File: src/rtl/ram_dist_reader.sv
// Burst reader for a distributed RAM: walks read_address from base_address and streams words out with valid/ready.
// Define RAM_DIST_READER_LOOP_EN to add loop_enable, which repeats the burst until abort or reset.
module ram_dist_reader #(
    parameter int RAM_WIDTH     = 16,
    parameter int RAM_ADDR_BITS = 10
) (
    input  logic                     clock,
    input  logic                     reset,
`ifdef RAM_DIST_READER_LOOP_EN
    input  logic                     loop_enable,
`endif
    input  logic                     start,
    input  logic [RAM_ADDR_BITS-1:0] base_address,
    input  logic [RAM_ADDR_BITS:0]   length,
    input  logic                     abort,
    output logic [RAM_ADDR_BITS-1:0] read_address,
    input  logic [RAM_WIDTH-1:0]     ram_data,
    output logic [RAM_WIDTH-1:0]     out_data,
    output logic                     out_valid,
    input  logic                     out_ready,
    output logic                     busy,
    output logic                     done
);

    typedef enum logic [1:0] {
        IDLE,
        FETCH,
        DRAIN
    } state_t;

    localparam logic [RAM_ADDR_BITS:0] COUNT_ONE = {{RAM_ADDR_BITS{1'b0}}, 1'b1};

    state_t                   state_q, state_d;
    logic [RAM_ADDR_BITS:0]   count_q, count_d;
    logic [RAM_ADDR_BITS-1:0] addr_d;
    logic [RAM_WIDTH-1:0]     data_d;
    logic                     valid_d;
    logic                     done_d;

`ifdef RAM_DIST_READER_LOOP_EN
    logic [RAM_ADDR_BITS-1:0] base_q;
    logic [RAM_ADDR_BITS:0]   len_q;
    logic                     loop_q;

    always_ff @(posedge clock or posedge reset) begin
        if (reset) begin
            base_q <= '0;
            len_q  <= '0;
            loop_q <= 1'b0;
        end else if (state_q == IDLE && start && !abort) begin
            base_q <= base_address;
            len_q  <= length;
            loop_q <= loop_enable;
        end
    end
`endif

    always_ff @(posedge clock or posedge reset) begin
        if (reset) begin
            state_q      <= IDLE;
            read_address <= '0;
            count_q      <= '0;
            out_data     <= '0;
            out_valid    <= 1'b0;
            done         <= 1'b0;
        end else begin
            state_q      <= state_d;
            read_address <= addr_d;
            count_q      <= count_d;
            out_data     <= data_d;
            out_valid    <= valid_d;
            done         <= done_d;
        end
    end

    always_comb begin
        state_d = state_q;
        addr_d  = read_address;
        count_d = count_q;
        data_d  = out_data;
        valid_d = out_valid;
        done_d  = 1'b0;
        if (abort) begin
            state_d = IDLE;
            valid_d = 1'b0;
            count_d = '0;
        end else begin
            case (state_q)
                IDLE: begin
                    if (start) begin
                        if (length != '0) begin
                            state_d = FETCH;
                            addr_d  = base_address;
                            count_d = length;
                        end else begin
                            done_d = 1'b1;
                        end
                    end
                end
                FETCH: begin
                    // Capture into the output register whenever it is empty or being drained this cycle.
                    if (!out_valid || out_ready) begin
                        data_d  = ram_data;
                        valid_d = 1'b1;
                        addr_d  = read_address + 1'b1;
                        count_d = count_q - 1'b1;
                        if (count_q == COUNT_ONE) begin
`ifdef RAM_DIST_READER_LOOP_EN
                            if (loop_q) begin
                                addr_d  = base_q;
                                count_d = len_q;
                            end else begin
                                state_d = DRAIN;
                            end
`else
                            state_d = DRAIN;
`endif
                        end
                    end
                end
                DRAIN: begin
                    if (out_valid && out_ready) begin
                        valid_d = 1'b0;
                        state_d = IDLE;
                        done_d  = 1'b1;
                    end
                end
                default: state_d = IDLE;
            endcase
        end
    end

    assign busy = (state_q != IDLE);

endmodule

File: config.mk
export PLATFORM = asap7
export DESIGN_NAME = ram_dist_reader
export DESIGN_NICKNAME = d
export VERILOG_FILES = /design/src/rtl/ram_dist_reader.sv
export SDC_FILE = /design/constraint.sdc
export NUM_CORES = 1
export LEC_CHECK = 0
export BUFFER_PORTS_ARGS = -buffer_cell BUFx3_ASAP7_75t_R
export CORE_AREA = 1 1 9.2 9.4
export CORNER = BC
export DETAILED_ROUTE_END_ITERATION = 12
export DIE_AREA = 0 0 10.2 10.4
export PLACE_DENSITY = 0.83
export SYNTH_ARGS = -nofsm -noshare
export SYNTH_HDL_FRONTEND = slang
export SYNTH_SLANG_ARGS = --single-unit
File: constraint.sdc
# times in ps, capacitances in fF
create_clock -name clock -period 221 [get_ports clock]
set_clock_uncertainty 15 [all_clocks]
set_input_delay 22.1 -clock clock [delete_from_list [all_inputs] [get_ports clock]]
set_output_delay 22.1 -clock clock [all_outputs]
set_load 1 [all_outputs]
File: asap7_excerpts/config.mk
# From asap7/config.mk (excerpt)
# The design's config.mk overrides what is set with ?=.
export DONT_USE_CELLS          = *x1p*_ASAP7* *xp*_ASAP7*
export DONT_USE_CELLS          += SDF* ICG*
export PLACE_DENSITY ?= 0.60
export MIN_ROUTING_LAYER       ?= M2
export MIN_CLK_ROUTING_LAYER   ?= M4
export MAX_ROUTING_LAYER       ?= M7
File: asap7_excerpts/tech.lef
# From asap7/lef/asap7_tech_1x_201209.lef (excerpt)
LAYER M1
  TYPE ROUTING ;
  DIRECTION VERTICAL ;
  PITCH 0.036 ;
  WIDTH 0.018 ;
END M1
LAYER M2
  TYPE ROUTING ;
  DIRECTION HORIZONTAL ;
  WIDTH 0.018 ;
  PITCH 0.045 0.036 ;
END M2
LAYER M3
  TYPE ROUTING ;
  DIRECTION VERTICAL ;
  PITCH 0.036 ;
  WIDTH 0.018 ;
END M3
LAYER M4
  TYPE ROUTING ;
  DIRECTION HORIZONTAL ;
  PITCH 0.048 ;
  WIDTH 0.024 ;
END M4
LAYER M5
  TYPE ROUTING ;
  DIRECTION VERTICAL ;
  PITCH 0.048 ;
  WIDTH 0.024 ;
END M5
LAYER M6
  TYPE ROUTING ;
  DIRECTION HORIZONTAL ;
  PITCH 0.064 ;
  WIDTH 0.032 ;
END M6
LAYER M7
  TYPE ROUTING ;
  DIRECTION VERTICAL ;
  PITCH 0.064 ;
  WIDTH 0.032 ;
  TYPE ROUTING ;
  DIRECTION VERTICAL ;
END M7
# From asap7/lef/asap7sc7p5t_28_R_1x_220121a.lef (excerpt)
SITE asap7sc7p5t
  CLASS CORE ;
  SIZE 0.054 BY 0.270 ;
END asap7sc7p5t
File: asap7_excerpts/setRC.tcl
# From asap7/setRC.tcl (excerpt)
# kohm/um and fF/um, for estimates until the routed wires are extracted.
set_layer_rc -layer M2 -resistance 4.62311E-02 -capacitance 1.84542E-01
set_layer_rc -layer M3 -resistance 3.63251E-02 -capacitance 1.53955E-01
set_layer_rc -layer M4 -resistance 2.03083E-02 -capacitance 1.89434E-01
set_layer_rc -layer M5 -resistance 1.93005E-02 -capacitance 1.71593E-01
set_layer_rc -layer M6 -resistance 1.18619E-02 -capacitance 1.76146E-01
set_layer_rc -layer M7 -resistance 1.25311E-02 -capacitance 1.47030E-01
set_wire_rc -signal -resistance 3.23151E-02 -capacitance 1.73323E-01
set_wire_rc -clock -resistance 5.13971E-02 -capacitance 1.44549E-01
File: asap7_excerpts/cells.lib
/* Parts of the Liberty data used for synthesis and timing (excerpt, values as in the source). It
   holds, for a selection of cell families, the type with the most total area after synthesis. It
   also covers part of the worst setup path after synthesis. Some of that path's arcs have their
   delay table, in full. Where several tables fit an arc's edges, the slowest sets its delay; tables
   that set no delay on this path are left out. Further tables are examples, with their first few
   index points only. Units and nominal conditions, the same in each file, are given once. Other
   cells, attributes and tables are omitted. */
/* asap7/lib/NLDM/asap7sc7p5t_AO_RVT_FF_nldm_211120.lib.gz */
library (asap7sc7p5t_AO_RVT_FF_nldm_211120) {
  delay_model : table_lookup;
  capacitive_load_unit (1,ff);
  leakage_power_unit : "1pW";
  time_unit : "1ps";
  voltage_unit : "1V";
  input_threshold_pct_fall : 50;
  input_threshold_pct_rise : 50;
  nom_temperature : 0;
  nom_voltage : 0.77;
  output_threshold_pct_fall : 50;
  output_threshold_pct_rise : 50;
  slew_lower_threshold_pct_fall : 10;
  slew_lower_threshold_pct_rise : 10;
  slew_upper_threshold_pct_fall : 90;
  slew_upper_threshold_pct_rise : 90;
  operating_conditions (PVT_0P77V_0C) {
    process : 1;
    temperature : 0;
    voltage : 0.77;
  }
  lu_table_template (delay_template_7x7_x1) {
    variable_1 : input_net_transition;
    variable_2 : total_output_net_capacitance;
  }
  cell (AO21x1_ASAP7_75t_R) {
    area : 0.08748;
    leakage_power () {
      value : 82.0151;
    }
    pin (Y) {
      direction : output;
      function : "(A1 * A2) + (B)";
      timing () {
        related_pin : "B";
        timing_sense : positive_unate;
        timing_type : combinational;
        when : "(!A1 * A2)";
        cell_fall (delay_template_7x7_x1) {
          index_1 ("5, 10, 20, 40, 80, 160, 320");
          index_2 ("0.72, 1.44, 2.88, 5.76, 11.52, 23.04, 46.08");
          values ( \
            "14.9859, 17.1689, 20.9613, 27.8794, 41.2786, 67.9014, 121.083", \
            "16.1007, 18.2854, 22.0666, 28.9953, 42.4014, 69.0261, 122.209", \
            "18.1893, 20.3957, 24.1997, 31.1317, 44.5267, 71.1549, 124.335", \
            "21.4145, 23.7052, 27.5874, 34.5734, 48.0512, 74.688, 127.859", \
            "26.231, 28.6314, 32.6428, 39.769, 53.2913, 80.0352, 133.199", \
            "33.7709, 36.3984, 40.5847, 47.8101, 61.3779, 88.0961, 141.433", \
            "45.2899, 48.1824, 52.787, 60.49, 74.245, 101.124, 154.347" \
          );
        }
      }
    }
    pin (A1) {
      direction : input;
      capacitance : 0.620008;
      rise_capacitance : 0.620008;
      fall_capacitance : 0.611597;
    }
    pin (A2) {
      direction : input;
      capacitance : 0.634173;
      rise_capacitance : 0.634173;
      fall_capacitance : 0.634001;
    }
    pin (B) {
      direction : input;
      capacitance : 0.634463;
      rise_capacitance : 0.626818;
      fall_capacitance : 0.634463;
    }
  }
}
/* asap7/lib/NLDM/asap7sc7p5t_INVBUF_RVT_FF_nldm_220122.lib.gz */
library (asap7sc7p5t_INVBUF_RVT_FF_nldm_211120) {
  lu_table_template (delay_template_7x7_x1) {
    variable_1 : input_net_transition;
    variable_2 : total_output_net_capacitance;
  }
  cell (BUFx6f_ASAP7_75t_R) {
    area : 0.1458;
    pin (Y) {
      direction : output;
      function : "A";
      timing () {
        related_pin : "A";
        timing_sense : positive_unate;
        timing_type : combinational;
        cell_rise (delay_template_7x7_x1) {
          index_1 ("5, 10, 20, 40, 80, 160, 320");
          index_2 ("2.88, 5.76, 11.52, 23.04, 46.08, 92.16, 184.32");
          values ( \
            "11.1796, 12.8783, 15.8158, 21.211, 31.6714, 52.4367, 93.878", \
            "12.7552, 14.4453, 17.3573, 22.7503, 33.1754, 54.0266, 95.4381", \
            "15.2904, 17.0001, 19.9247, 25.3504, 35.7968, 56.5456, 97.9057", \
            "18.7636, 20.5212, 23.5191, 28.9429, 39.4394, 60.216, 101.649", \
            "23.2679, 25.1298, 28.2278, 33.6601, 44.03, 64.9119, 106.453", \
            "28.7549, 30.8306, 34.1025, 39.6278, 50.11, 70.8639, 112.367", \
            "34.8474, 37.2272, 40.9109, 46.8083, 57.3144, 77.7961, 119.399" \
          );
        }
      }
    }
    pin (A) {
      direction : input;
      capacitance : 1.33316;
      rise_capacitance : 1.33316;
      fall_capacitance : 1.32962;
    }
  }
  cell (INVx1_ASAP7_75t_R) {
    area : 0.04374;
    leakage_power () {
      value : 32.6162;
    }
    pin (Y) {
      direction : output;
      function : "!A";
    }
    pin (A) {
      direction : input;
      capacitance : 0.683716;
      rise_capacitance : 0.683678;
      fall_capacitance : 0.683716;
    }
  }
}
/* asap7/lib/NLDM/asap7sc7p5t_OA_RVT_FF_nldm_211120.lib.gz */
library (asap7sc7p5t_OA_RVT_FF_nldm_211120) {
  power_lut_template (power_template_7x7_x1) {
    variable_1 : input_transition_time;
    variable_2 : total_output_net_capacitance;
  }
  cell (OA21x2_ASAP7_75t_R) {
    area : 0.10206;
    leakage_power () {
      value : 118.393;
    }
    pin (Y) {
      direction : output;
      function : "(A1 * B) + (A2 * B)";
      internal_power () {
        related_pin : "B";
        when : "(!A1 * A2)";
        rise_power (power_template_7x7_x1) {
          index_1 ("5, 10");
          index_2 ("1.44, 2.88, 5.76");
          values ( \
            "0.2211, 0.231332, 0.242734", \
            "0.215092, 0.224645, 0.236653" \
          );
        }
      }
    }
    pin (A1) {
      direction : input;
      capacitance : 0.618357;
      rise_capacitance : 0.61012;
      fall_capacitance : 0.618357;
    }
    pin (A2) {
      direction : input;
      capacitance : 0.64849;
      rise_capacitance : 0.64849;
      fall_capacitance : 0.648421;
    }
    pin (B) {
      direction : input;
      capacitance : 0.636321;
      rise_capacitance : 0.636321;
      fall_capacitance : 0.629252;
    }
  }
}
/* asap7/lib/NLDM/asap7sc7p5t_SIMPLE_RVT_FF_nldm_211120.lib.gz */
library (asap7sc7p5t_SIMPLE_RVT_FF_nldm_250407) {
  lu_table_template (delay_template_7x7) {
    variable_1 : input_net_transition;
    variable_2 : total_output_net_capacitance;
  }
  cell (NAND2x1_ASAP7_75t_R) {
    area : 0.08748;
    cell_leakage_power : 73.0228;
    leakage_power () {
      value : 73.0228;
    }
    pin (Y) {
      direction : output;
      function : "(!A) + (!B)";
      timing () {
        related_pin : "B";
        timing_sense : negative_unate;
        timing_type : combinational;
        cell_rise (delay_template_7x7) {
          index_1 ("5, 10, 20, 40, 80, 160, 320");
          index_2 ("0.72, 1.44, 2.88, 5.76, 11.52, 23.04, 46.08");
          values ( \
            "6.22961, 8.31209, 12.2772, 19.9626, 35.14, 65.3641, 125.764", \
            "7.80387, 9.91639, 13.8902, 21.6295, 36.8554, 67.1283, 127.512", \
            "10.0462, 12.84, 17.2648, 25.0184, 40.2995, 70.6058, 131.058", \
            "13.3297, 16.99, 22.7989, 31.8865, 47.2529, 77.6117, 138.115", \
            "18.2496, 23.0692, 30.6842, 42.7136, 61.0688, 91.7357, 152.261", \
            "25.8527, 32.0535, 42.1948, 58.0262, 82.2779, 119.461, 180.477", \
            "38.1517, 46.3585, 59.5284, 80.5217, 112.785, 161.697, 236.168" \
          );
        }
      }
    }
    pin (A) {
      direction : input;
      capacitance : 1.07898;
      rise_capacitance : 1.07898;
      fall_capacitance : 1.04531;
    }
    pin (B) {
      direction : input;
      capacitance : 1.08055;
      rise_capacitance : 1.07894;
      fall_capacitance : 1.08055;
    }
  }
}
/* asap7/lib/NLDM/asap7sc7p5t_SEQ_RVT_FF_nldm_220123.lib */
library (asap7sc7p5t_SEQ_RVT_FF_nldm_220123) {
  power_lut_template (passive_power_template_7x1) {
    variable_1 : input_transition_time;
  }
  cell (DFFASRHQNx1_ASAP7_75t_R) {
    area : 0.37908;
    leakage_power () {
      value : 190.671;
    }
    pin (QN) {
      direction : output;
      function : "IQN";
    }
    pin (CLK) {
      direction : input;
      capacitance : 0.503152;
      rise_capacitance : 0.503152;
      fall_capacitance : 0.502958;
      internal_power () {
        when : "(!D * !RESETN * !SETN * !QN)";
        rise_power (passive_power_template_7x1) {
          index_1 ("5, 10");
          values ( \
            "0.3345, 0.32966" \
          );
        }
      }
    }
    pin (D) {
      direction : input;
      capacitance : 0.623429;
      rise_capacitance : 0.623429;
      fall_capacitance : 0.620511;
    }
    pin (RESETN) {
      direction : input;
      capacitance : 0.802909;
      rise_capacitance : 0.802909;
      fall_capacitance : 0.800303;
    }
    pin (SETN) {
      direction : input;
      capacitance : 1.16446;
      rise_capacitance : 1.16211;
      fall_capacitance : 1.16446;
    }
    ff (IQN,IQNN) {
      clear : "!SETN";
      clocked_on : "CLK";
      next_state : "!D";
      preset : "!RESETN";
    }
  }
}
* Use of the excerpt's cells after synthesis
** Instances and area
- DFFASRHQNx1 :: number 41, area of all instances 15.542 um^2
- OA21x2 :: number 26, area of all instances 2.654 um^2
- AO21x1 :: number 24, area of all instances 2.100 um^2
- INVx1 :: number 41, area of all instances 1.793 um^2
- NAND2x1 :: number 19, area of all instances 1.662 um^2
- BUFx6f :: number 4, area of all instances 0.583 um^2
- types not in the excerpt (25) :: number 102, area of all instances 10.920 um^2
- total :: number 257, area of all instances 35.254 um^2

* Slew, load and delay along the worst setup path after synthesis
No wires, ideal clock.
** Start of the path
- Path kind :: flip-flop to flip-flop
- Launch clock arrival :: 0.0 ps
** Arc by arc
- DFFASRHQNx1 :: pins CLK -> QN, transitions rise -> rise, slew at the input 0.0 ps, load 1.33 fF, arc delay 38.4 ps
- BUFx6f :: pins A -> Y, transitions rise -> rise, slew at the input 17.7 ps, load 8.58 fF, arc delay 17.8 ps
- INVx3 :: pins A -> Y, transitions rise -> fall, slew at the input 12.2 ps, load 4.82 fF, arc delay 8.7 ps
- OR3x1 :: pins A -> Y, transitions fall -> fall, slew at the input 10.8 ps, load 0.69 fF, arc delay 19.4 ps
- BUFx3 :: pins A -> Y, transitions fall -> fall, slew at the input 8.4 ps, load 7.92 fF, arc delay 19.4 ps
- AO21x1 :: pins B -> Y, transitions fall -> fall, slew at the input 16.2 ps, load 4.12 fF, arc delay 26.4 ps
- BUFx3 :: pins A -> Y, transitions fall -> fall, slew at the input 23.2 ps, load 10.81 fF, arc delay 26.2 ps
- NAND2x1 :: pins B -> Y, transitions fall -> rise, slew at the input 21.1 ps, load 0.64 fF, arc delay 9.9 ps
- OA21x2 :: pins B -> Y, transitions rise -> rise, slew at the input 12.5 ps, load 0.62 fF, arc delay 16.1 ps
** End of the path
- Arrival time :: 182.3 ps
- Required time :: 191.3 ps
- Setup slack :: 9.0 ps

==> metrics.txt <==
status finished, final reports clean; delay-heaviest family, CP simple AND/OR/NAND/NOR gates; RSZ-0062 raised after global routing no; post-synthesis sequential area ratio 0.441; Pwr Total a little over 900 µW; final setup fails 0; post-route ant nets 0; layout overhead on the synthesized area 44.3%; Worst Setup Start Kind flip-flop; combinational family with the most area after synthesis compound AO/OA/AOI/OAI gates; Post-Synthesis Cells about 260; drt via density about 6.4; PortBufs 70; IO Pins around 70; Max clock buf depth 2; total M3 wirelength after detailed routing approximately 430 µm; FP Rows 30; fraction of layout cells with a size suffix above 1 0.460; FMAX roughly 4700 MHz; worst-margin pin slew roughly 110 ps; cell mode on critical path BUFx6f; fin. max-slew vios 0; Adder-Cell Fraction of Synth Area 0; CP endpoint kind flip-flop; Starting DRT DRC Count 49; M4 wire length between 90 and 100 µm; clock tree root driver cell BUFx2; Core Area between 60 and 70 µm²; setup tns final 0 ps; RR Startpoint state_q[0]; PwrDens roughly 18000 mW/mm²; Rel. slew slack 0.648; DR vias about 3.2k; CP Class flip-flop to flip-flop; slowest stage delay, CP between 40 and 50 ps; crit path buf inv count 2; Max-Cap Viols 0; first-pass GRT wire length approximately 1400 µm; Synthesis Warnings 1; worst-path maximum fanout 24; drt wl/cell around 1.7 µm; CP cell instances BUFx6f > NAND2x2 > OR4x2 > AO21x1 > BUFx6f > NAND2x1 > OA21x2; die height between 10 and 15 µm; XOR/XNOR share of the synthesized area 0; initial core utilization 0.534; Post-Route WL 844 µm; Die X-Extent around 10 µm; post-synth cell types 31; CP required ~230 ps; commonest non-fill, non-tap cell in the layout BUFx3; Hold Crit Class input port to flip-flop; Worst VDD drop ~4.8 mV; nets 487; slowest CP cell DFFASRHQNx1; final hold vios 0; largest net degree at the start of global routing 33; min-delay src ram_data[3]; minimum clock period after layout ~210 ps; compound-gate portion of the synthesized area 0.283; die area between 100 and 150 µm²; grt total ovfl 0; Residual DRC 0; vias in the first global route between 2k and 3k; Critical Path AT 227 ps; clock latency on the worst-skew pair a little over 40 ps; Ant. Diodes 0; Syn Area/Cell 0.137 µm²; clk sinks a little over 40; simple-gate share of the synthesized area 0.176; CTS tree built; static leakage power roughly 26 nW; Max Used Layer M5; GP Congestion around 0.55; Worst Setup SP state_q[0]; FF+latch count, synth 41; Mapped Area ~35 µm²; DR pass1 iterations 2; Tot GR Track Use 0.0996; DRT M2 WL between 200 and 300 µm; Num CTS Buffers 5; Post-DP HPWL about 580 µm; fill count ~340; most frequent cells in the layout BUFx3 (82), BUFx2 (74), INVx1 (41), DFFASRHQNx1 (41), TIEHIx1 (41); Reg clk slew, reported paths about 30 ps; final worst path period share 0.971; # H-tree levels 2
path summary, 6_finish.rpt:
check | to | slack, ps | depth (start not counted)
setup / recovery | count_q[0] | 6 | 7
min in group asynchronous | out_data[14] | 9 | 4
hold / removal | out_data[3] | 1 | 4
setup reg to reg | count_q[0] | 6 | 7
max in group asynchronous | count_q[1] | 118 | 5
hold reg to reg | count_q[6] | 27 | 1
cells by family (layout without fill, tap and decap cells):
group	count (synthesis)	after routing
flops	41	41
buf+inv	57	206
compound gates	92	92
other cells	1	41
simple gates	66	66
power breakdown:
group | switching [mW] | internal (mW) | leakage (nW) | total [mW]
logic | 0.163 | 0.215 | 20.6 | 0.377
registers | 0.0490 | 0.304 | 4.77 | 0.353
clock network | 0.0963 | 0.0858 | 0.680 | 0.182
total | 0.308 | 0.605 | 26.0 | 0.913
flip-flops by register name (all words and copies together) (netlist names):
| name | count |
|---|---|
| out_data | 16 |
| state_q | 2 |
| done | 1 |
| count_q | 11 |
| out_valid | 1 |
| read_address | 10 |
synth_stat cells:
| master | n | share of area |
|---|---|---|
| AND2x2 | 6 | 0.015 |
| AND3x1 | 8 | 0.020 |
| AND4x1 | 8 | 0.023 |
| AND5x1 | 3 | 0.0099 |
| AO21x1 | 24 | 0.060 |
| AO221x1 | 2 | 0.0083 |
| AO22x1 | 7 | 0.026 |
| AO32x1 | 12 | 0.040 |
| AOI21x1 | 6 | 0.020 |
| AOI22x1 | 1 | 0.0041 |
| BUFx12f | 1 | 0.0074 |
| BUFx2 | 5 | 0.010 |
| BUFx3 | 4 | 0.0099 |
| BUFx6f | 4 | 0.017 |
| DFFASRHQNx1 | 41 | 0.44 |
| INVx1 | 41 | 0.051 |
| INVx2 | 1 | 0.0017 |
| INVx3 | 1 | 0.0021 |
| NAND2x1 | 19 | 0.047 |
| NAND2x2 | 1 | 0.0041 |
| NAND3x1 | 1 | 0.0045 |
| NOR2x1 | 3 | 0.0074 |
| OA211x2 | 5 | 0.017 |
| OA21x2 | 26 | 0.075 |
| OAI21x1 | 4 | 0.013 |
| OAI22x1 | 5 | 0.021 |
| OR2x2 | 1 | 0.0025 |
| OR3x1 | 11 | 0.027 |
| OR4x1 | 4 | 0.012 |
| OR4x2 | 1 | 0.0033 |
| TIEHIx1 | 1 | 0.0012 |
worst reg2reg max path, stage delays in order, from the launching register on:
cell	delay, ps
DFFASRHQNx1	46
BUFx6f	17
NAND2x2	8
OR4x2	39
AO21x1	21
BUFx6f	20
NAND2x1	19
OA21x2	17
timing repair:
action                                 4_1_cts  5_1_grt
endpoints found under the hold margin       55        3
gates resized for setup                      0        0
setup buffers                                1        0
hold buffers                                66        3
setup endpoints to repair                    1        0
metrics by stage:
step / util / cells / cell area [µm²] / worst slack [ps] / hold slack [ps]
after CTS: 0.767 / 503 / 50.6 / 9.46 / 0.269
after global routing: 0.770 / 506 / 50.9 / 3.55 / 0.416
final: 0.770 / 506 / 50.9 / 6.39 / 1.39
after floorplan: - / 297 / 37.0 / 9.00 / 9.28
after detailed placement: 0.678 / 428 / 44.8 / 4.39 / 22.7
after global placement: 0.678 / 428 / 44.8 / 6.98 / 22.5
cell type report:
| class | count | area, µm² | area share |
|---|---|---|---|
| flip-flops and latches | 41 | 15.5 | 0.306 |
| tie cells | 41 | 1.79 | 0.0353 |
| repair buffers | 155 | 12.8 | 0.251 |
| multi-input cells | 158 | 16.2 | 0.318 |
| clock buffers | 7 | 0.773 | 0.0152 |
| inverters | 43 | 1.92 | 0.0378 |
| clock inverters | 1 | 0.102 | 0.00201 |
| well taps | 60 | 1.75 | 0.0344 |
per-layer routing:
metal	track usage	vias up
M7	0	-
M6	0	0
M5	0.0392	0
M4	0.0256	52
M3	0.206	271
M2	0.216	1665
M1	-	1240
Power figures use the tool's default switching activity.
